Note: the PDK is modified. The flow below ran on IHP SG13G2 with a modified .lib file, in which the cells' delays, pin capacitances and power were randomly rescaled. The results are therefore not those of the original IHP SG13G2. The other PDK files (.lef, .gds, wire RC) are unchanged.

[config.mk]
export PLATFORM = ihp-sg13g2
export DESIGN_NAME = ahb_rr_arbiter
export DESIGN_NICKNAME = d
export VERILOG_FILES = /design/src/rtl/ahb_rr_arbiter.sv
export SDC_FILE = /design/constraint.sdc
export NUM_CORES = 1
export LEC_CHECK = 0
export BUFFER_PORTS_ARGS = -buffer_cell sg13g2_buf_1
export CAP_MARGIN = 20
export CORE_MARGIN = 35
export CORE_UTILIZATION = 32
export CTS_BUF_LIST = sg13g2_buf_16
export DETAILED_ROUTE_END_ITERATION = 12
export GPL_ROUTABILITY_DRIVEN = 1
export HOLD_SLACK_MARGIN = 0.03
export LIB_FILES = /design/modified/sg13g2_stdcell_typ_1p20V_25C.lib
export PLACE_DENSITY = 0.85
export RECOVER_POWER = 50
export SLEW_MARGIN = 20
export SYNTH_ARGS = -nofsm -noshare
export SYNTH_HDL_FRONTEND = slang
export SYNTH_SLANG_ARGS = --single-unit
[constraint.sdc]
create_clock -name hclk -period 1.3 [get_ports hclk]
set_input_delay 0.26 -clock hclk [delete_from_list [all_inputs] [get_ports hclk]]
set_output_delay 0.26 -clock hclk [all_outputs]
set_load 0.01 [all_outputs]
[src/rtl/ahb_rr_arbiter.sv]
// Round-robin AHB-Lite arbiter and bus multiplexer.
// Shares one subordinate port between NUM_MASTERS managers, holds the grant
// for whole fixed-length bursts and routes write data from the data-phase owner.
module ahb_rr_arbiter #(
  parameter int ADDR_WIDTH  = 32,
  parameter int DATA_WIDTH  = 32,
  parameter int NUM_MASTERS = 4
) (
  input  logic                             hclk,
  input  logic                             hresetn,
  input  logic [NUM_MASTERS-1:0]           m_hbusreq,
  input  logic [NUM_MASTERS*ADDR_WIDTH-1:0] m_haddr,
  input  logic [NUM_MASTERS*2-1:0]         m_htrans,
  input  logic [NUM_MASTERS-1:0]           m_hwrite,
  input  logic [NUM_MASTERS*3-1:0]         m_hburst,
  input  logic [NUM_MASTERS*3-1:0]         m_hsize,
  input  logic [NUM_MASTERS*DATA_WIDTH-1:0] m_hwdata,
  output logic [NUM_MASTERS-1:0]           m_hgrant,
  output logic [ADDR_WIDTH-1:0]            haddr,
  output logic [1:0]                       htrans,
  output logic                             hwrite,
  output logic [2:0]                       hburst,
  output logic [2:0]                       hsize,
  output logic [DATA_WIDTH-1:0]            hwdata,
  input  logic                             hready,
  input  logic [1:0]                       hresp,
  input  logic [DATA_WIDTH-1:0]            hrdata,
  output logic                             m_hready,
  output logic [1:0]                       m_hresp,
  output logic [DATA_WIDTH-1:0]            m_hrdata,
  output logic [2:0]                       owner_id,
  output logic                             busy
);

  typedef enum logic {
    PARK  = 1'b0,
    OWNED = 1'b1
  } state_t;

  localparam logic [1:0] TRANS_IDLE   = 2'b00;
  localparam logic [1:0] TRANS_NONSEQ = 2'b10;

  state_t                  state_q, state_d;
  logic [2:0]              owner_q, owner_d;
  logic [2:0]              ptr_q, ptr_d;
  logic [2:0]              data_owner_q, data_owner_d;
  logic                    data_valid_q, data_valid_d;
  logic [3:0]              beat_cnt_q, beat_cnt_d;
  logic [NUM_MASTERS-1:0]  grant_q, grant_d;

  logic [ADDR_WIDTH-1:0]   own_addr;
  logic [1:0]              own_trans;
  logic                    own_write;
  logic [2:0]              own_burst;
  logic [2:0]              own_size;
  logic                    own_req;
  logic [DATA_WIDTH-1:0]   wdata_mux;

  logic [2:0]              base;
  logic                    found;
  logic [2:0]              winner;
  logic [NUM_MASTERS-1:0]  winner_oh;

  logic                    beat_acc;
  logic                    is_incr;
  logic [3:0]              burst_last;
  logic [3:0]              cnt_next;
  logic                    final_beat;
  logic                    arb_point;

  // Remaining beats after the NONSEQ beat; INCR has no fixed end so it loads zero.
  function automatic logic [3:0] burst_len_m1(input logic [2:0] burst);
    case (burst)
      3'd2, 3'd3: burst_len_m1 = 4'd3;
      3'd4, 3'd5: burst_len_m1 = 4'd7;
      3'd6, 3'd7: burst_len_m1 = 4'd15;
      default:    burst_len_m1 = 4'd0;
    endcase
  endfunction

  // Select the address-phase owner's request and control fields, and the data-phase owner's write data.
  always_comb begin
    own_addr  = '0;
    own_trans = TRANS_IDLE;
    own_write = 1'b0;
    own_burst = 3'd0;
    own_size  = 3'd0;
    own_req   = 1'b0;
    wdata_mux = '0;
    for (int i = 0; i < NUM_MASTERS; i++) begin
      if (owner_q == 3'(i)) begin
        own_addr  = m_haddr[i*ADDR_WIDTH +: ADDR_WIDTH];
        own_trans = m_htrans[i*2 +: 2];
        own_write = m_hwrite[i];
        own_burst = m_hburst[i*3 +: 3];
        own_size  = m_hsize[i*3 +: 3];
        own_req   = m_hbusreq[i];
      end
      if (data_valid_q && (data_owner_q == 3'(i))) begin
        wdata_mux = m_hwdata[i*DATA_WIDTH +: DATA_WIDTH];
      end
    end
  end

  // Cyclic search for the first requester after the current owner (or the pointer when parked); the base itself is tried last.
  always_comb begin
    base      = (state_q == OWNED) ? owner_q : ptr_q;
    found     = 1'b0;
    winner    = 3'd0;
    winner_oh = '0;
    for (int k = 1; k <= NUM_MASTERS; k++) begin
      for (int i = 0; i < NUM_MASTERS; i++) begin
        if (!found && m_hbusreq[i] && (i == ((int'(base) + k) % NUM_MASTERS))) begin
          found        = 1'b1;
          winner       = 3'(i);
          winner_oh[i] = 1'b1;
        end
      end
    end
  end

  // Beat acceptance, burst counting and detection of the arbitration point.
  always_comb begin
    beat_acc   = (state_q == OWNED) && hready && own_trans[1];
    is_incr    = (own_burst == 3'd1);
    burst_last = burst_len_m1(own_burst);
    if (own_trans == TRANS_NONSEQ) begin
      cnt_next = burst_last;
    end else if (beat_cnt_q == 4'd0) begin
      cnt_next = 4'd0;
    end else begin
      cnt_next = beat_cnt_q - 4'd1;
    end
    final_beat = beat_acc && !is_incr && (cnt_next == 4'd0);
    arb_point  = (state_q == OWNED) && hready &&
                 (final_beat ||
                  ((own_trans == TRANS_IDLE) && !own_req) ||
                  (beat_acc && is_incr && !own_req) ||
                  (hresp != 2'b00));
  end

  // Next-state logic; a wait state (hready low) holds every register.
  always_comb begin
    state_d      = state_q;
    owner_d      = owner_q;
    ptr_d        = ptr_q;
    data_owner_d = data_owner_q;
    data_valid_d = data_valid_q;
    beat_cnt_d   = beat_cnt_q;
    grant_d      = grant_q;
    if (hready) begin
      data_valid_d = beat_acc;
      if (beat_acc) begin
        beat_cnt_d   = cnt_next;
        data_owner_d = owner_q;
      end
      case (state_q)
        PARK: begin
          if (found) begin
            state_d = OWNED;
            owner_d = winner;
            ptr_d   = winner;
            grant_d = winner_oh;
          end
        end
        OWNED: begin
          if (arb_point) begin
            if (found) begin
              owner_d = winner;
              ptr_d   = winner;
              grant_d = winner_oh;
            end else begin
              state_d = PARK;
              grant_d = '0;
            end
          end
        end
        default: begin
          state_d = PARK;
          grant_d = '0;
        end
      endcase
    end
  end

  // Arbiter registers; reset parks the bus with manager 0 next in line.
  always_ff @(posedge hclk or negedge hresetn) begin
    if (!hresetn) begin
      state_q      <= PARK;
      owner_q      <= 3'd0;
      ptr_q        <= 3'(NUM_MASTERS - 1);
      data_owner_q <= 3'd0;
      data_valid_q <= 1'b0;
      beat_cnt_q   <= 4'd0;
      grant_q      <= '0;
    end else begin
      state_q      <= state_d;
      owner_q      <= owner_d;
      ptr_q        <= ptr_d;
      data_owner_q <= data_owner_d;
      data_valid_q <= data_valid_d;
      beat_cnt_q   <= beat_cnt_d;
      grant_q      <= grant_d;
    end
  end

  // Drive the shared bus from the owner, forcing IDLE when no grant is held, and pass the response through.
  always_comb begin
    busy     = (state_q == OWNED);
    owner_id = owner_q;
    m_hgrant = grant_q;
    haddr    = busy ? own_addr  : '0;
    htrans   = busy ? own_trans : TRANS_IDLE;
    hwrite   = busy ? own_write : 1'b0;
    hburst   = busy ? own_burst : 3'd0;
    hsize    = busy ? own_size  : 3'd0;
    hwdata   = wdata_mux;
    m_hready = hready;
    m_hresp  = hresp;
    m_hrdata = hrdata;
  end

endmodule

[ihp-sg13g2_excerpts/config.mk]
# Some lines of ihp-sg13g2/config.mk
# A value set with ?= is a default, which the design's own settings replace.
export DONT_USE_CELLS += \
sg13g2_lgcp_1 \
sg13g2_sighold \
sg13g2_slgcp_1 \
sg13g2_dfrbp_2
export IO_PLACER_V ?= Metal2
export IO_PLACER_H ?= Metal3
export MIN_ROUTING_LAYER    ?= Metal2
export MAX_ROUTING_LAYER    ?= Metal5
[ihp-sg13g2_excerpts/tech.lef]
# Some lines of ihp-sg13g2/lef/sg13g2_tech.lef
LAYER Metal1
  TYPE ROUTING ;
  DIRECTION HORIZONTAL ;
  PITCH 0.42 ;
  WIDTH 0.16 ;
END Metal1
LAYER Metal2
  TYPE ROUTING ;
  DIRECTION VERTICAL ;
  PITCH 0.48 ;
  WIDTH 0.20 ;
END Metal2
LAYER Metal3
  TYPE ROUTING ;
  DIRECTION HORIZONTAL ;
  PITCH 0.42 ;
  WIDTH 0.20 ;
END Metal3
LAYER Metal4
  TYPE ROUTING ;
  DIRECTION VERTICAL ;
  PITCH 0.48 ;
  WIDTH 0.20 ;
END Metal4
LAYER Metal5
  TYPE ROUTING ;
  DIRECTION HORIZONTAL ;
  PITCH 0.42 ;
  WIDTH 0.20 ;
END Metal5
# Some lines of ihp-sg13g2/lef/sg13g2_stdcell.lef
SITE CoreSite
  CLASS CORE ;
  SIZE 0.48 BY 3.78 ;
END CoreSite
[ihp-sg13g2_excerpts/setRC.tcl]
# Some lines of ihp-sg13g2/setRC.tcl
# Resistance in kohm and capacitance in pF, per um of wire. Final timing uses extracted values instead.
set_layer_rc -layer Metal2 -resistance 2.53519E-03 -capacitance 1.69121E-04
set_layer_rc -layer Metal3 -resistance 1.54329E-03 -capacitance 1.82832E-04
set_layer_rc -layer Metal4 -resistance 6.31424E-04 -capacitance 1.66454E-04
set_layer_rc -layer Metal5 -resistance 6.84051E-04 -capacitance 8.57431E-05
set_wire_rc -signal -resistance 2.07259E-03 -capacitance 1.73072E-04
set_wire_rc -clock -resistance 2.48603E-03 -capacitance 1.44812E-04
[ihp-sg13g2_excerpts/modified/cells.lib]
/* modified .lib: these are not the original PDK's values */
/* Excerpt of the modified library that the flow read. It holds, for a selection of cell families,
   the type with the most total area after synthesis of run 1. Some cells of the worst setup path
   after synthesis of run 1 are included. Delay tables are given for some arcs of that path, cut to
   the rows and columns near its slews and loads. Where several tables fit an arc's edges, the
   slowest sets its delay; tables that set no delay on this path are left out. The other tables are
   samples, cut to their first index points. Everything else is left out. */
/* /design/modified/sg13g2_stdcell_typ_1p20V_25C.lib (modified) */
library (sg13g2_stdcell_typ_1p20V_25C) {
  delay_model : table_lookup;
  capacitive_load_unit (1,pf);
  leakage_power_unit : "1pW";
  time_unit : "1ns";
  voltage_unit : "1V";
  nom_voltage : 1.2;
  power_lut_template (POWER_7x7ds1) {
    variable_1 : input_transition_time;
    variable_2 : total_output_net_capacitance;
  }
  lu_table_template (TIMING_DELAY_7x7ds1) {
    variable_1 : input_net_transition;
    variable_2 : total_output_net_capacitance;
  }
  power_lut_template (passive_POWER_7x1ds1) {
    variable_1 : input_transition_time;
  }
  cell (sg13g2_a21o_2) {
    area : 14.5152;
    pin (X) {
      direction : "output";
      function : "((A1*A2)+B1)";
      max_capacitance : 0.6;
      timing () {
        related_pin : "A2";
        timing_sense : positive_unate;
        timing_type : combinational;
        when : "!B1";
        cell_fall (TIMING_DELAY_7x7ds1) {
          index_1 ("0.174, 0.3294");
          index_2 ("0.001, 0.0468");
          values ( \
            "0.185561, 0.265896", \
            "0.225056, 0.308649" \
          );
        }
      }
    }
    pin (A1) {
      direction : "input";
      capacitance : 0.00298569;
    }
    pin (A2) {
      direction : "input";
      capacitance : 0.00297915;
    }
    pin (B1) {
      direction : "input";
      capacitance : 0.00283099;
    }
  }
  cell (sg13g2_a22oi_1) {
    area : 10.8486;
    cell_leakage_power : 273.564;
    pin (Y) {
      direction : "output";
      function : "!((A1*A2)+(B1*B2))";
      max_capacitance : 0.3;
      internal_power () {
        related_pin : "B2";
        rise_power (POWER_7x7ds1) {
          index_1 ("0.0186, 0.0966, 0.174");
          index_2 ("0.001, 0.0234");
          values ( \
            "0.00261978, 0.00286716", \
            "0.00235169, 0.00263824", \
            "0.00240475, 0.00261859" \
          );
        }
      }
    }
    pin (A1) {
      direction : "input";
      capacitance : 0.00319672;
    }
    pin (A2) {
      direction : "input";
      capacitance : 0.00318856;
    }
    pin (B1) {
      direction : "input";
      capacitance : 0.00312901;
    }
    pin (B2) {
      direction : "input";
      capacitance : 0.00310585;
    }
  }
  cell (sg13g2_and2_1) {
    area : 9.072;
    cell_leakage_power : 258.707;
    pin (X) {
      direction : "output";
      function : "(A*B)";
      max_capacitance : 0.3;
      timing () {
        related_pin : "A";
        timing_sense : positive_unate;
        timing_type : combinational;
        cell_rise (TIMING_DELAY_7x7ds1) {
          index_1 ("0.0186, 0.0966, 0.174");
          index_2 ("0.001, 0.0234, 0.039");
          values ( \
            "0.0464082, 0.0945574, 0.125149", \
            "0.068941, 0.117772, 0.14831", \
            "0.0837277, 0.133136, 0.163834" \
          );
        }
      }
    }
    pin (A) {
      direction : "input";
      capacitance : 0.00300022;
    }
    pin (B) {
      direction : "input";
      capacitance : 0.00299262;
    }
  }
  cell (sg13g2_buf_1) {
    area : 7.2576;
    cell_leakage_power : 167.682;
    pin (X) {
      direction : "output";
      function : "A";
      max_capacitance : 0.3;
    }
    pin (A) {
      direction : "input";
      capacitance : 0.00192388;
    }
  }
  cell (sg13g2_buf_2) {
    area : 9.072;
    pin (X) {
      direction : "output";
      function : "A";
      max_capacitance : 0.6;
      timing () {
        related_pin : "A";
        timing_sense : positive_unate;
        timing_type : combinational;
        cell_fall (TIMING_DELAY_7x7ds1) {
          index_1 ("0.0186, 0.0966");
          index_2 ("0.001, 0.0468");
          values ( \
            "0.0390705, 0.0784435", \
            "0.0622904, 0.102495" \
          );
        }
      }
    }
    pin (A) {
      direction : "input";
      capacitance : 0.00222637;
    }
  }
  cell (sg13g2_dfrbpq_1) {
    area : 48.9888;
    cell_leakage_power : 878.088;
    pin (Q) {
      direction : "output";
      function : "IQ";
      max_capacitance : 0.3;
      timing () {
        related_pin : "CLK";
        timing_sense : non_unate;
        timing_type : rising_edge;
        cell_rise (TIMING_DELAY_7x7ds1) {
          index_1 ("0.0186, 0.0966");
          index_2 ("0.001, 0.0234");
          values ( \
            "0.0875347, 0.124071", \
            "0.108574, 0.145433" \
          );
        }
      }
    }
    pin (CLK) {
      direction : "input";
      capacitance : 0.0026312;
      internal_power () {
        rise_power (passive_POWER_7x1ds1) {
          index_1 ("0.0186, 0.0966, 0.174");
          values ( \
            "0.0122619, 0.0118332, 0.0118625" \
          );
        }
      }
    }
    pin (D) {
      direction : "input";
      capacitance : 0.00134864;
    }
    pin (RESET_B) {
      direction : "input";
      capacitance : 0.00483233;
    }
    ff (IQ,IQN) {
      clear : "RESET_B'";
      clocked_on : "CLK";
      next_state : "D";
    }
  }
  cell (sg13g2_inv_1) {
    area : 5.4432;
    cell_leakage_power : 106.475;
    pin (Y) {
      direction : "output";
      function : "!(A)";
      max_capacitance : 0.3;
      timing () {
        related_pin : "A";
        timing_sense : negative_unate;
        timing_type : combinational;
        cell_rise (TIMING_DELAY_7x7ds1) {
          index_1 ("0.0186, 0.0966");
          index_2 ("0.001, 0.0234, 0.039");
          values ( \
            "0.0125445, 0.0517871, 0.0781636", \
            "0.0242984, 0.0777012, 0.105129" \
          );
        }
      }
    }
    pin (A) {
      direction : "input";
      capacitance : 0.00260938;
    }
  }
  cell (sg13g2_mux2_1) {
    area : 18.144;
    pin (X) {
      direction : "output";
      function : "(!S*A0)+(S*A1)";
      max_capacitance : 0.3;
      timing () {
        related_pin : "S";
        timing_sense : negative_unate;
        timing_type : combinational;
        when : "(A0 * !A1)";
        cell_rise (TIMING_DELAY_7x7ds1) {
          index_1 ("0.0186, 0.0966");
          index_2 ("0.001, 0.0234");
          values ( \
            "0.115562, 0.184804", \
            "0.148863, 0.218209" \
          );
        }
      }
    }
    pin (A0) {
      direction : "input";
      capacitance : 0.0025303;
    }
    pin (A1) {
      direction : "input";
      capacitance : 0.002625;
    }
    pin (S) {
      direction : "input";
      capacitance : 0.00459578;
    }
  }
  cell (sg13g2_mux4_1) {
    area : 38.1024;
    cell_leakage_power : 678.864;
    pin (X) {
      direction : "output";
      function : "(A0*(!S0*!S1))+(A1*(S0*!S1))+(A2*(!S0*S1))+(A3*(S0*S1))";
      max_capacitance : 0.3;
      internal_power () {
        related_pin : "S1";
        rise_power (POWER_7x7ds1) {
          index_1 ("0.0186, 0.0966");
          index_2 ("0.001, 0.0234");
          values ( \
            "0.00557735, 0.00580175", \
            "0.0057974, 0.0060692" \
          );
        }
      }
    }
    pin (A0) {
      direction : "input";
      capacitance : 0.00253198;
    }
    pin (A1) {
      direction : "input";
      capacitance : 0.00251136;
    }
    pin (A2) {
      direction : "input";
      capacitance : 0.00253076;
    }
    pin (A3) {
      direction : "input";
      capacitance : 0.00258696;
    }
    pin (S0) {
      direction : "input";
      capacitance : 0.00750639;
    }
    pin (S1) {
      direction : "input";
      capacitance : 0.00456643;
    }
  }
  cell (sg13g2_nand2_1) {
    area : 7.2576;
    cell_leakage_power : 126.743;
    pin (Y) {
      direction : "output";
      function : "!(A*B)";
      max_capacitance : 0.3;
    }
    pin (A) {
      direction : "input";
      capacitance : 0.00303023;
    }
    pin (B) {
      direction : "input";
      capacitance : 0.00312703;
    }
  }
  cell (sg13g2_nand2b_2) {
    area : 14.5152;
    pin (Y) {
      direction : "output";
      function : "!(!A_N*B)";
      max_capacitance : 0.6;
      timing () {
        related_pin : "A_N";
        timing_sense : positive_unate;
        timing_type : combinational;
        cell_fall (TIMING_DELAY_7x7ds1) {
          index_1 ("0.0186, 0.0966");
          index_2 ("0.001, 0.0468, 0.078");
          values ( \
            "0.0766344, 0.171292, 0.232026", \
            "0.111372, 0.206234, 0.267047" \
          );
        }
      }
    }
    pin (A_N) {
      direction : "input";
      capacitance : 0.00230966;
    }
    pin (B) {
      direction : "input";
      capacitance : 0.00589644;
    }
  }
  cell (sg13g2_nor2_1) {
    area : 7.2576;
    cell_leakage_power : 126.873;
    pin (Y) {
      direction : "output";
      function : "!(A+B)";
      max_capacitance : 0.3;
      timing () {
        related_pin : "A";
        timing_sense : negative_unate;
        timing_type : combinational;
        cell_rise (TIMING_DELAY_7x7ds1) {
          index_1 ("0.0186, 0.0966");
          index_2 ("0.001, 0.0234, 0.039");
          values ( \
            "0.0230713, 0.0951044, 0.144483", \
            "0.0360858, 0.112222, 0.161767" \
          );
        }
      }
    }
    pin (A) {
      direction : "input";
      capacitance : 0.00331434;
    }
    pin (B) {
      direction : "input";
      capacitance : 0.00318178;
    }
  }
  cell (sg13g2_o21ai_1) {
    area : 9.072;
    cell_leakage_power : 276.075;
    pin (Y) {
      direction : "output";
      function : "!((A1+A2)*B1)";
      max_capacitance : 0.3;
      timing () {
        related_pin : "A1";
        timing_sense : negative_unate;
        timing_type : combinational;
        cell_rise (TIMING_DELAY_7x7ds1) {
          index_1 ("0.0186, 0.0966, 0.174");
          index_2 ("0.001, 0.0234");
          values ( \
            "0.0507995, 0.169957", \
            "0.0724647, 0.194584", \
            "0.0865518, 0.215661" \
          );
        }
      }
    }
    pin (A1) {
      direction : "input";
      capacitance : 0.00310183;
    }
    pin (A2) {
      direction : "input";
      capacitance : 0.00307335;
    }
    pin (B1) {
      direction : "input";
      capacitance : 0.00295286;
    }
  }
  cell (sg13g2_or2_1) {
    area : 9.072;
    cell_leakage_power : 253.918;
    pin (X) {
      direction : "output";
      function : "(A+B)";
      max_capacitance : 0.3;
      timing () {
        related_pin : "A";
        timing_sense : positive_unate;
        timing_type : combinational;
        cell_rise (TIMING_DELAY_7x7ds1) {
          index_1 ("0.0186, 0.0966");
          index_2 ("0.001, 0.0234, 0.039");
          values ( \
            "0.0563667, 0.122341, 0.165774", \
            "0.0935304, 0.160028, 0.203514" \
          );
        }
      }
    }
    pin (A) {
      direction : "input";
      capacitance : 0.00283906;
    }
    pin (B) {
      direction : "input";
      capacitance : 0.00264169;
    }
  }
  cell (sg13g2_tielo) {
    area : 7.2576;
    cell_leakage_power : 138.257;
    pin (L_LO) {
      direction : "output";
      function : "0";
    }
  }
}
Results with the modified .lib:
The excerpt's cells in the synthesized netlist of run 1
Instances and area
  mux4_1: count 42, area of all instances 1600.3 sq um
  dfrbpq_1: count 16, area of all instances 783.8 sq um
  a22oi_1: count 67, area of all instances 726.9 sq um
  buf_1: count 67, area of all instances 486.3 sq um
  and2_1: count 47, area of all instances 426.4 sq um
  nand2_1: count 43, area of all instances 312.1 sq um
  mux2_1: count 10, area of all instances 181.4 sq um
  o21ai_1: count 14, area of all instances 127.0 sq um
  nor2_1: count 10, area of all instances 72.6 sq um
  or2_1: count 5, area of all instances 45.4 sq um
  inv_1: count 6, area of all instances 32.7 sq um
  buf_2: count 2, area of all instances 18.1 sq um
  a21o_2: count 1, area of all instances 14.5 sq um
  nand2b_2: count 1, area of all instances 14.5 sq um
  tielo: count 1, area of all instances 7.3 sq um
  types not in the excerpt (13): count 31, area of all instances 377.4 sq um
  all cells: count 363, area of all instances 5226.6 sq um

Slew, load and delay along the worst setup path after synthesis of run 1
Ideal clock, no wire load.
Start of the path
  path kind: in2reg
  arrival at the input port: 0.2600 ns
Arcs
  mux4_1: timing arc A3 to X, edge in and out fall to fall, input slew 0.0000 ns, load capacitance 0.0022 pF, arc delay 0.1686 ns, arrival at the output 0.4286 ns
  buf_2: timing arc A to X, edge in and out fall to fall, input slew 0.0361 ns, load capacitance 0.0171 pF, arc delay 0.0582 ns, arrival at the output 0.4868 ns
  nand2b_2: timing arc A_N to Y, edge in and out fall to fall, input slew 0.0253 ns, load capacitance 0.0104 pF, arc delay 0.0990 ns, arrival at the output 0.5858 ns
  mux2_2: timing arc S to X, edge in and out fall to rise, input slew 0.0525 ns, load capacitance 0.0065 pF, arc delay 0.1515 ns, arrival at the output 0.7373 ns
  nand4_1: timing arc D to Y, edge in and out rise to fall, input slew 0.0359 ns, load capacitance 0.0153 pF, arc delay 0.1842 ns, arrival at the output 0.9215 ns
  a21o_2: timing arc A2 to X, edge in and out fall to fall, input slew 0.1864 ns, load capacitance 0.0165 pF, arc delay 0.2160 ns, arrival at the output 1.1375 ns
  mux2_1: timing arc S to X, edge in and out fall to rise, input slew 0.0537 ns, load capacitance 0.0013 pF, arc delay 0.1316 ns, arrival at the output 1.2691 ns
End of the path
  data arrival time: 1.2691 ns
  required time: 1.2341 ns
  path slack: -0.0350 ns

Results with the modified .lib:
==> summary.md, run 1 <==
| Metric | Value |
|---|---|
| Run status | `finished clean` |
| First-pass GRT wire length | `43.09 mm` |
| CTS Hold Buffers Added | `0` |
| Total congestion overflow after global routing | `0` |
| Max-cap check violation count | `0` |
| # placed instances | `roughly 730` |
| Number of sinks driven by the clock tree | `16` |
| Area share of the largest cell type after synthesis | `between 30% and 40%` |
| All-layer global routing usage | `a little over a tenth` |
| Pins over their fanout limit | `0` |
| Commonest non-fill, non-tap cell in the layout | `sg13g2_buf_1` |
| Number of port buffers | `383` |
| Die span in y | `197.8 um` |
| Total of endpoints with negative setup slack in the final report | `0` |
| Basic-gate share of the synthesized area counting and, or, nand and nor cells | `19.30%` |
| Hold Crit Class | `flip-flop to flip-flop` |
| Library cell appearing most often on the critical path | `sg13g2_buf_1` |
| Final setup skew | `0.3819 ps` |
| Largest family of logic cells by synthesized area | `multiplexers` |
| Tightest Pin Transition | `approximately 260 ps` |
| Core utilization of the finished layout | `about half` |
| Critical Path AT | `roughly 1300 ps` |
| Cell with the largest stage delay on the worst path | `sg13g2_nor4_1` |
| Drt wl/cell | `44.95 um` |
| Synthesized netlist net count | `696` |
| Clock-pin slew of the registers on the worst-case setup and hold paths | `10 ps` |
| Summed instance area of the synthesized netlist | `5229 sq um` |
| Final instance area | `just over 8000 sq um` |
| Max stage delay on crit path | `220 ps` |
| Wire length on Metal3 | `20.25 mm` |
| Width of the die | `197.8 um` |
| Number of inserted filler cells in the final layout | `899` |
| Post-layout minimum cycle time | `1260 ps` |
| Power density of the placed cells | `between 700 and 800 nW/um^2` |
| Final count of pins violating max slew | `0` |
| Crit start category | `flip-flop` |
| Tap Cells | `0` |
| Antenna-violating nets left | `0` |
| R2R Path Start | `owner_id[0]$_DFFE_PN0P_` |
| Largest fanout on the critical path | `8` |
| Path type of the worst setup path | `flip-flop to flip-flop` |
| Ordered cell list for the critical path | `buf_1, buf_2, mux4_1, buf_1, nand2_1, nor3_1, nor4_1, a21o_2, mux2_1` |
| Highest signal layer in the routed design | `Metal5` |
| Clock root buffer | `sg13g2_buf_16` |
| Post-synthesis cell type count | `28` |
| Synth area leaders | `sg13g2_mux4_1 31%, sg13g2_dfrbpq_1 15%, sg13g2_a22oi_1 14%` |
| Standard cell area after detailed placement | `7876 sq um` |
| Standard cell core area | `around 16000 sq um` |
| Fmax | `0.7937 GHz` |
| Antenna violations before repair | `0` |
| CTS buffer count | `5` |
| Share of synthesized area occupied by flip-flops and latches | `15.00%` |
| Final WL | `33.40 mm` |
| Later-pin clock latency in the skew report | `80 ps` |
| Count of routing violations after the opening detailed-route iteration | `391` |
| Fraction of final layout cells with drive strength greater than 1 | `1.884%` |
| Htree depth | `2` |
| Slew margin rel. | `89.76%` |
| TritonRoute pass-1 iters | `7` |
| Synthesized-area fraction occupied by ao, oa, aoi and oai cells | `19.95%` |
| Weighted congestion reported at the end of routability-driven placement | `roughly 0.75` |
| Worst IR Drop VDD | `8969 uV` |
| Via count of the routed design | `around 4.4k` |
| Most area-hungry cell type in the Yosys netlist | `sg13g2_mux4_1` |
| Number of cells traversed by the worst register-to-register path | `9` |
| Hold-critical path depth | `2` |
| WL Metal2 | `about 12 mm` |
| Initial core utilization | `32.83%` |
| Fin Hold WS | `182.6 ps` |
| XOR/XNOR share of the synthesized area | `0%` |
| Number of remaining DRC errors | `0` |
| Number of buffers on the longest clock path | `2` |
| Cell depth of the worst setup path | `9` |
| Mapped Avg Cell Area | `14.41 sq um` |
| Buffers & Inverters on Critical Path | `3` |
| Post-route non-filler standard cell count | `743` |
| Cell family with the largest share of critical-path delay | `multiplexers` |
| Maximum number of pins on one net before global-route repair | `9` |
| Synthesis-stage register bit count | `16` |
| ANT cells | `0` |
| Nature of the critical path endpoint | `flip-flop` |
| Half-perimeter wire length after detailed placement | `31.31 mm` |
| Worst setup startpoint | `owner_id[0]$_DFFE_PN0P_` |
| Vias in the first global route | `4424` |
| Leakage Power | `1200 nW` |
| Number of nets in the layout | `1078` |
| Tcrit/Tclk final | `roughly 97%` |
| Number of failing hold endpoints at the final stage | `0` |
| Synth-to-layout area growth | `55.76%` |
| Via/cell ratio | `5.948` |
| Metal4 layer wire length in the routed design | `1.488 mm` |
| Total Die Area | `39140 sq um` |
| Number of rows created at floorplan | `33` |
| Warnings, synthesis | `1` |
| Multiplexer fraction of the synthesized cell area | `34.47%` |
| Post-Syn Instances | `363` |
| Leading cell types in the layout, fill and taps excluded | `440 x sg13g2_buf_1, 67 x sg13g2_a22oi_1, 47 x sg13g2_and2_1` |
| Launch instance of the worst min-delay path | `beat_cnt_q[2]$_DFFE_PN0P_` |
| Req. time, crit path | `1310 ps` |
| Count of boundary I/O pins | `449` |
| CTS tree | `done` |
## metrics by stage
step | TNS (ps) | setup WS (ps) | total power, mW
CTS | 0 | 9.831 | 6.239
detailed placement | -2.825 | -1.876 | 5.631
global route | -14.02 | -5.448 | 6.654
global placement | 0 | 8.422 | 5.541
finish | 0 | 40.06 | 6.296
floorplan | -40.39 | -11.04 | 4.151
## cell usage after synthesis (all sizes together)
library cell	number
a21o	7
a21oi	7
a221oi	2
a22oi	67
and2	47
and3	1
buf	70
dfrbpq	16
inv	6
mux2	11
mux4	42
nand2	43
nand2b	3
nand3	1
nand4	1
nor2	10
nor2b	1
nor3	5
nor4	3
o21ai	14
or2	5
tielo	1
## cell type report
class,instances,area [sq um],share of cell area (%)
inverter,6,32.66,0.4010
clock buffer,5,226.8,2.785
sequential,16,783.8,9.624
tie,1,7.258,0.08911
timing repair buffer,445,3239,39.76
multi-input combinational,270,3856,47.34
## cells by family (layout without fill, tap and decap cells)
logic type / count (synthesis) / after routing
AOI/OAI and AO/OA: 97 / 97
buffers and inverters: 76 / 456
DFF: 16 / 16
muxes: 53 / 53
other: 1 / 1
and+or+nand+nor: 120 / 120
## state kept, by name, summed over array words and instances, names as in the netlist
name and count:
ptr_q 2, m_hgrant 4, owner_id 2, beat_cnt_q 4, data_owner_q 2, busy 1, data_valid_q 1
## timing repair
item                       4_1_cts  5_1_grt
setup buffers                    0        5
gates resized for setup          0        1
hold endpoints to repair         0        0
setup endpoints to repair        0        8
## worst min-delay path, stage by stage, from the launching register on
cell and delay, ps:
sg13g2_dfrbpq_1 110, sg13g2_o21ai_1 30, sg13g2_o21ai_1 30
## path summary, 6_finish.rpt
| check | slack [ps] | to |
|---|---|---|
| setup / recovery | 40 | m_hgrant[1]$_DFFE_PN0P_ |
| hold / removal | 180 | beat_cnt_q[2]$_DFFE_PN0P_ |
| setup reg to reg | 40 | m_hgrant[1]$_DFFE_PN0P_ |
| hold reg to reg | 180 | beat_cnt_q[2]$_DFFE_PN0P_ |
| max in group asynchronous | 820 | m_hgrant[1]$_DFFE_PN0P_ |
| min in group asynchronous | 350 | data_valid_q$_DFFE_PN0P_ |
## power breakdown
part	switching, mW	internal, mW	total (mW)
combinational	2.44	2.09	4.53
clock	0.160	0.414	0.574
sequential	0.137	1.06	1.20
total	2.74	3.56	6.30
## layer usage
layer / global-route usage (%) / vias to the layer above
Metal1: - / 2155
Metal2: 19.30 / 2018
Metal3: 22.32 / 244
Metal4: 0.7022 / 2
Metal5: 0 / -
Power figures use the tool's default switching activity.
==> run 2: changes to the inputs <==
Clock period 1.3 ns to 1 ns, I/O delays scaled along.
Results with the modified .lib:
==> summary.md, run 2 (synthesized netlist as in run 1, its figures left out) <==
| Metric | Value |
|---|---|
| Path type of the worst setup path | `flip-flop to flip-flop (unchanged)` |
| Final count of pins violating max slew | `0 (unchanged)` |
| Clock root buffer | `sg13g2_buf_16 (unchanged)` |
| CTS Hold Buffers Added | `0 (unchanged)` |
| Total chip power | `8.483 mW (was 6.296 mW)` |
| Fin Setup TNS | `-1222 ps (was 0 ps)` |
| Fraction of final layout cells with drive strength greater than 1 | `4.903% (was 1.884%)` |
| Slew margin rel. | `94.59% (was 89.76%)` |
| First-pass GRT wire length | `43.37 mm (was 43.09 mm)` |
| Number of nets in the layout | `1107 (was 1078)` |
| Final WL | `33.43 mm (was 33.40 mm)` |
| Final setup skew | `0.6145 ps (was 0.3819 ps)` |
| Antenna violations before repair | `0 (unchanged)` |
| Number of failing hold endpoints at the final stage | `0 (unchanged)` |
| # placed instances | `762 (was 733)` |
| Count of boundary I/O pins | `449 (unchanged)` |
| All-layer global routing usage | `10.70% (was 10.69%)` |
| Vias in the first global route | `4539 (was 4424)` |
| Worst IR Drop VDD | `10840 uV (was 8969 uV)` |
| Leakage Power | `1149 nW (was 1200 nW)` |
| Leading cell types in the layout, fill and taps excluded | `451 x sg13g2_buf_1, 67 x sg13g2_a22oi_1, 47 x sg13g2_and2_1 (was 440 x sg13g2_buf_1, 67 x sg13g2_a22oi_1, 47 x sg13g2_and2_1)` |
| Tightest Pin Transition | `135.7 ps (was 256.8 ps)` |
| Total of endpoints with negative setup slack in the final report | `9 (was 0)` |
| Clock-pin slew of the registers on the worst-case setup and hold paths | `10 ps (about the same)` |
| Fmax | `0.8651 GHz (was 0.7937 GHz)` |
| Number of sinks driven by the clock tree | `16 (unchanged)` |
| Weighted congestion reported at the end of routability-driven placement | `0.7281 (was 0.7469)` |
| Crit path setup slack, layout | `-155.9 ps (was 40.06 ps)` |
| Run status | `finished with violations (was finished clean)` |
| Half-perimeter wire length after detailed placement | `31.07 mm (was 31.31 mm)` |
| Standard cell core area | `15930 sq um (unchanged)` |
| TritonRoute pass-1 iters | `5 (was 7)` |
| Width of the die | `197.8 um (unchanged)` |
| Tap Cells | `0 (unchanged)` |
| Post-route non-filler standard cell count | `775 (was 743)` |
| Count of routing violations after the opening detailed-route iteration | `358 (was 391)` |
| Antenna-violating nets left | `0 (unchanged)` |
| Number of port buffers | `383 (unchanged)` |
| Pins over their fanout limit | `0 (unchanged)` |
| Maximum number of pins on one net before global-route repair | `9 (unchanged)` |
| Tcrit/Tclk final | `115.6% (was 96.92%)` |
| Later-pin clock latency in the skew report | `80 ps (about the same)` |
| Htree depth | `2 (unchanged)` |
| Number of rows created at floorplan | `33 (unchanged)` |
| CTS buffer count | `5 (unchanged)` |
| Req. time, crit path | `1010 ps (was 1310 ps)` |
| Largest fanout on the critical path | `4 (was 8)` |
| ANT cells | `0 (unchanged)` |
| Commonest non-fill, non-tap cell in the layout | `sg13g2_buf_1 (unchanged)` |
| Nature of the critical path endpoint | `flip-flop (unchanged)` |
| Total congestion overflow after global routing | `0 (unchanged)` |
| Violated checks | `setup timing` |
| R2r setup slk | `-160 ps (was 40 ps)` |
| Number of buffers on the longest clock path | `2 (unchanged)` |
| Critical Path AT | `1170 ps (was 1270 ps)` |
| Power density of the placed cells | `993.5 nW/um^2 (was 773.1 nW/um^2)` |
| Core utilization of the finished layout | `53.61% (was 51.14%)` |
| Synth-to-layout area growth | `63.29% (was 55.76%)` |
| Max-cap check violation count | `0 (unchanged)` |
| Number of remaining DRC errors | `0 (unchanged)` |
| Number of inserted filler cells in the final layout | `883 (was 899)` |
| Post-Place Setup Slack | `-249.3 ps (was -1.876 ps)` |
| Post-layout minimum cycle time | `1156 ps (was 1260 ps)` |
| Hold Crit Class | `flip-flop to flip-flop (unchanged)` |
| CTS tree | `done (unchanged)` |
| Crit start category | `flip-flop (unchanged)` |
| Die span in y | `197.8 um (unchanged)` |
| Initial core utilization | `32.83% (unchanged)` |
| Drt wl/cell | `43.13 um (was 44.95 um)` |
| Via/cell ratio | `5.890 (was 5.948)` |
| Via count of the routed design | `4565 (was 4419)` |
| RSZ-0062 raised after global routing | `yes` |
| Total Die Area | `39140 sq um (unchanged)` |
[run 2: where the power goes]
part / internal, mW / switching, mW
Clock: 0.545 / 0.205
Combinational: 2.95 / 3.23
Sequential: 1.39 / 0.168
Total: 4.88 / 3.60
[run 2: metrics by stage]
stage | cell area (sq um) | hold WS, ps
floorplan | 5236 | 168.4
global placement | 8109 | 180.5
detailed placement | 8109 | 183.0
CTS | 8484 | 185.2
global route | 8539 | 206.0
finish | 8539 | 184.1
[run 2: layout make-up]
type	count	area, sq um	share of cell area (%)
clock inverters	3	16.33	0.1912
multi-input cells	270	3886	45.52
tie cells	1	7.258	0.08500
inverters	6	32.66	0.3825
flip-flops and latches	16	787.5	9.222
clock buffers	5	226.8	2.656
repair buffers	474	3582	41.95
[run 2: worst max-delay path, stage by stage, from the launching register on]
cell	delay (ps)
sg13g2_dfrbpq_2	120
sg13g2_mux4_1	240
sg13g2_nand2b_2	110
sg13g2_mux2_2	150
sg13g2_nand4_1	100
sg13g2_buf_2	80
sg13g2_a21o_2	150
sg13g2_mux2_1	140
[run 2: metal layers]
metal / part of all wire (%) / routed length (um) / up-vias / GRT usage, %
Metal5: 0 / 0 / - / 0
Metal4: 4.4 / 1459 / 0 / 0.7245
Metal3: 63 / 20910 / 242 / 23.17
Metal2: 33 / 11060 / 2102 / 18.26
Metal1: - / - / 2221 / -
[run 2: path summary, 6_finish.rpt]
path,start,end,depth (start not counted)
min reg2reg,beat_cnt_q[3]$_DFFE_PN0P_,beat_cnt_q[3]$_DFFE_PN0P_,2
max,owner_id[0]$_DFFE_PN0P_,m_hgrant[1]$_DFFE_PN0P_,7
max in group asynchronous,hresetn,data_owner_q[0]$_DFFE_PN0P_,2
min,beat_cnt_q[3]$_DFFE_PN0P_,beat_cnt_q[3]$_DFFE_PN0P_,2
min in group asynchronous,hresetn,beat_cnt_q[0]$_DFFE_PN0P_,1
max reg2reg,owner_id[0]$_DFFE_PN0P_,m_hgrant[1]$_DFFE_PN0P_,7
[run 2: repair_timing]
item | in CTS | in global routing
endpoints found under the setup margin | 38 | 29
pin swaps | 4 | 1
setup buffers | 4 | 2
resized for setup | 21 | 9
==> run 3: changes to the inputs <==
Settings changed: CORE_ASPECT_RATIO set to 2.
Results with the modified .lib:
==> summary.md, run 3 (synthesized netlist as in run 1, its figures left out) <==
| Metric | Value |
|---|---|
| Clk pwr share | `8.9% (about the same)` |
| Half-perimeter wire length after detailed placement | `30.81 mm (was 31.07 mm)` |
| Hold Crit Class | `flip-flop to flip-flop (unchanged)` |
| Leading cell types in the layout, fill and taps excluded | `442 x sg13g2_buf_1, 67 x sg13g2_a22oi_1, 47 x sg13g2_and2_1 (was 451 x sg13g2_buf_1, 67 x sg13g2_a22oi_1, 47 x sg13g2_and2_1)` |
| Tcrit/Tclk final | `117.9% (was 115.6%)` |
| Final WL | `33.37 mm (was 33.43 mm)` |
| All-layer global routing usage | `10.68% (was 10.70%)` |
| Pins over their fanout limit | `0 (unchanged)` |
| Number of port buffers | `383 (unchanged)` |
| Count of routing violations after the opening detailed-route iteration | `392 (was 358)` |
| Synth-to-layout area growth | `63.78% (was 63.29%)` |
| Clock root buffer | `sg13g2_buf_16 (unchanged)` |
| Fin Setup TNS | `-1342 ps (was -1222 ps)` |
| Launch instance of the worst min-delay path | `beat_cnt_q[2]$_DFFE_PN0P_ (was beat_cnt_q[3]$_DFFE_PN0P_)` |
| Htree depth | `2 (unchanged)` |
| Commonest non-fill, non-tap cell in the layout | `sg13g2_buf_1 (unchanged)` |
| Net switching power figure | `3.592 mW (was 3.598 mW)` |
| Number of inserted filler cells in the final layout | `934 (was 883)` |
| Vias in the first global route | `4456 (was 4539)` |
| Post-layout minimum cycle time | `1179 ps (was 1156 ps)` |
| Weighted congestion reported at the end of routability-driven placement | `0.7042 (was 0.7281)` |
| Total Die Area | `40220 sq um (was 39140 sq um)` |
| R2r setup slk | `-170 ps (was -160 ps)` |
| Count of boundary I/O pins | `449 (unchanged)` |
| Die span in y | `250.8 um (was 197.8 um)` |
| Internal power | `4.898 mW (was 4.884 mW)` |
| Maximum number of pins on one net before global-route repair | `9 (unchanged)` |
| Run status | `finished with violations (unchanged)` |
| Tightest Pin Transition | `148.9 ps (was 135.7 ps)` |
| Req. time, crit path | `1010 ps (about the same)` |
| Nature of the critical path endpoint | `flip-flop (unchanged)` |
| Proportion of power drawn by flip-flops and latches | `18.3% (about the same)` |
| Fraction of final layout cells with drive strength greater than 1 | `6.547% (was 4.903%)` |
| Fmax | `0.8479 GHz (was 0.8651 GHz)` |
| Number of rows created at floorplan | `47 (was 33)` |
| Number of nets in the layout | `1111 (was 1107)` |
| Antenna violations before repair | `0 (unchanged)` |
| Total congestion overflow after global routing | `0 (unchanged)` |
| Net switching share of the total power | `42.30% (was 42.42%)` |
| Final setup skew | `1.734 ps (was 0.6145 ps)` |
| Antenna-violating nets left | `0 (unchanged)` |
| ANT cells | `0 (unchanged)` |
| End point of the worst hold path | `beat_cnt_q[2]$_DFFE_PN0P_ (was beat_cnt_q[3]$_DFFE_PN0P_)` |
| Clock-pin slew of the registers on the worst-case setup and hold paths | `10 ps (about the same)` |
| Final count of pins violating max slew | `0 (unchanged)` |
| Number of buffers on the longest clock path | `2 (unchanged)` |
| Max-cap check violation count | `0 (unchanged)` |
| Number of sinks driven by the clock tree | `16 (unchanged)` |
| # placed instances | `764 (was 762)` |
| Width of the die | `160.4 um (was 197.8 um)` |
| TritonRoute pass-1 iters | `4 (was 5)` |
| Later-pin clock latency in the skew report | `80 ps (about the same)` |
| Tap Cells | `0 (unchanged)` |
| Power density of the placed cells | `991.4 nW/um^2 (was 993.5 nW/um^2)` |
| Standard cell core area | `16030 sq um (was 15930 sq um)` |
| CTS buffer count | `5 (unchanged)` |
| Total of endpoints with negative setup slack in the final report | `9 (unchanged)` |
| Via/cell ratio | `5.995 (was 5.890)` |
| Crit path setup slack, layout | `-179.4 ps (was -155.9 ps)` |
| Number of failing hold endpoints at the final stage | `0 (unchanged)` |
| Drt wl/cell | `42.83 um (was 43.13 um)` |
| Initial core utilization | `32.62% (was 32.83%)` |
| Path type of the worst setup path | `primary input to flip-flop (was flip-flop to flip-flop)` |
| CTS tree | `done (unchanged)` |
| Largest fanout on the critical path | `4 (unchanged)` |
| Leakage Power | `1147 nW (was 1149 nW)` |
| R2R Path Start | `owner_id[0]$_DFFE_PN0P_ (unchanged)` |
| Violated checks | `setup timing (unchanged)` |
| Critical Path AT | `1190 ps (was 1170 ps)` |
| Crit start category | `primary input (was flip-flop)` |
| RSZ-0062 raised after global routing | `yes (unchanged)` |
| Number of cells traversed by the worst register-to-register path | `7 (unchanged)` |
| Via count of the routed design | `4670 (was 4565)` |
| Worst IR Drop VDD | `11120 uV (was 10840 uV)` |
| Comb power frac | `72.8% (about the same)` |
| RR Endpoint | `m_hgrant[1]$_DFFE_PN0P_ (unchanged)` |
| Number of remaining DRC errors | `0 (unchanged)` |
| Hold-critical path depth | `2 (unchanged)` |
| Post-route non-filler standard cell count | `779 (was 775)` |
| First-pass GRT wire length | `43.75 mm (was 43.37 mm)` |
| Slew margin rel. | `94.06% (was 94.59%)` |
[run 3: cell count changes in the layout (fill, tap and decap cells not counted)]
cell and delta:
sg13g2_nor3_2 -1, sg13g2_buf_2 +14, sg13g2_buf_4 +1, sg13g2_buf_1 -9, sg13g2_nor2_1 -1, sg13g2_nor3_1 +1, sg13g2_buf_8 -2, sg13g2_nor2_2 +1
[run 3: worst max path at each step]
stage | end | slack, ps | start | depth (start not counted)
4_1_cts | m_hgrant[1]$_DFFE_PN0P_ | -160 | owner_id[0]$_DFFE_PN0P_ | 7
3_3_place_gp | owner_id[0]$_DFFE_PN0P_ | -230 | m_htrans[6] | 8
5_1_grt | m_hgrant[1]$_DFFE_PN0P_ | -210 | owner_id[0]$_DFFE_PN0P_ | 7
3_5_place_dp | ptr_q[0]$_DFFE_PN1P_ | -310 | m_htrans[6] | 8
2_1_floorplan | m_hgrant[1]$_DFFE_PN0P_ | -250 | m_htrans[6] | 7
6_report | m_hgrant[1]$_DFFE_PN0P_ | -180 | m_htrans[6] | 8
[run 3: worst max-delay path, cell delays in order]
cell             delay (ps)
sg13g2_buf_4             40
sg13g2_mux4_1           240
sg13g2_nand2b_2         120
sg13g2_mux2_2           150
sg13g2_nand4_1           70
sg13g2_buf_2             70
sg13g2_a21o_2           160
sg13g2_mux2_1           140
[run 3: metal layers]
| metal | track usage, % | vias to the layer above | share of wire, % | routed length [um] |
|---|---|---|---|---|
| Metal1 | - | 2226 | - | - |
| Metal4 | 1.706 | 4 | 8.2 | 2720 |
| Metal2 | 18.04 | 2102 | 30 | 9994 |
| Metal3 | 22.46 | 338 | 62 | 20650 |
| Metal5 | 0 | - | 0.0060 | 2 |
[run 3: power by group through the flow]
stage	Clock, mW	Combinational (mW)	Sequential, mW
final	0.757	6.18	1.56
after detailed placement	0	5.96	1.55
after floorplan	0	3.91	1.49
after CTS	0.764	6.12	1.56
after global routing	0.793	6.72	1.58
after global placement	0	5.85	1.54
[run 3: cell type report]
type | instances | area, sq um | share of cell area (%)
clock buffer | 5 | 226.8 | 2.648
multi-input combinational | 270 | 3883 | 45.34
clock inverter | 3 | 16.33 | 0.1907
timing repair buffer | 478 | 3611 | 42.16
tie | 1 | 7.258 | 0.08475
inverter | 6 | 32.66 | 0.3814
sequential | 16 | 787.5 | 9.195
[run 3: what timing repair did]
action                     CTS  global route
gates resized for setup     26            13
setup endpoints to repair   42            64
gates cloned                 0             0
setup buffers                6             2
hold buffers                 0             0
pin swaps                    3             1
[run 3: per-stage QoR]
stage | cell area [sq um] | power, mW | worst slack [ps] | hold slack (ps) | utilization [%]
6_report | 8564 | 8.490 | -179.4 | 189.6 | 53.42
5_1_grt | 8564 | 9.094 | -213.6 | 206.3 | 53.42
4_1_cts | 8522 | 8.444 | -155.5 | 189.1 | 53.16
3_5_place_dp | 8119 | 7.514 | -310.8 | 184.5 | 50.65
3_3_place_gp | 8119 | 7.397 | -231.4 | 184.2 | 50.65
2_1_floorplan | 5236 | 5.405 | -250.9 | 168.4 | -
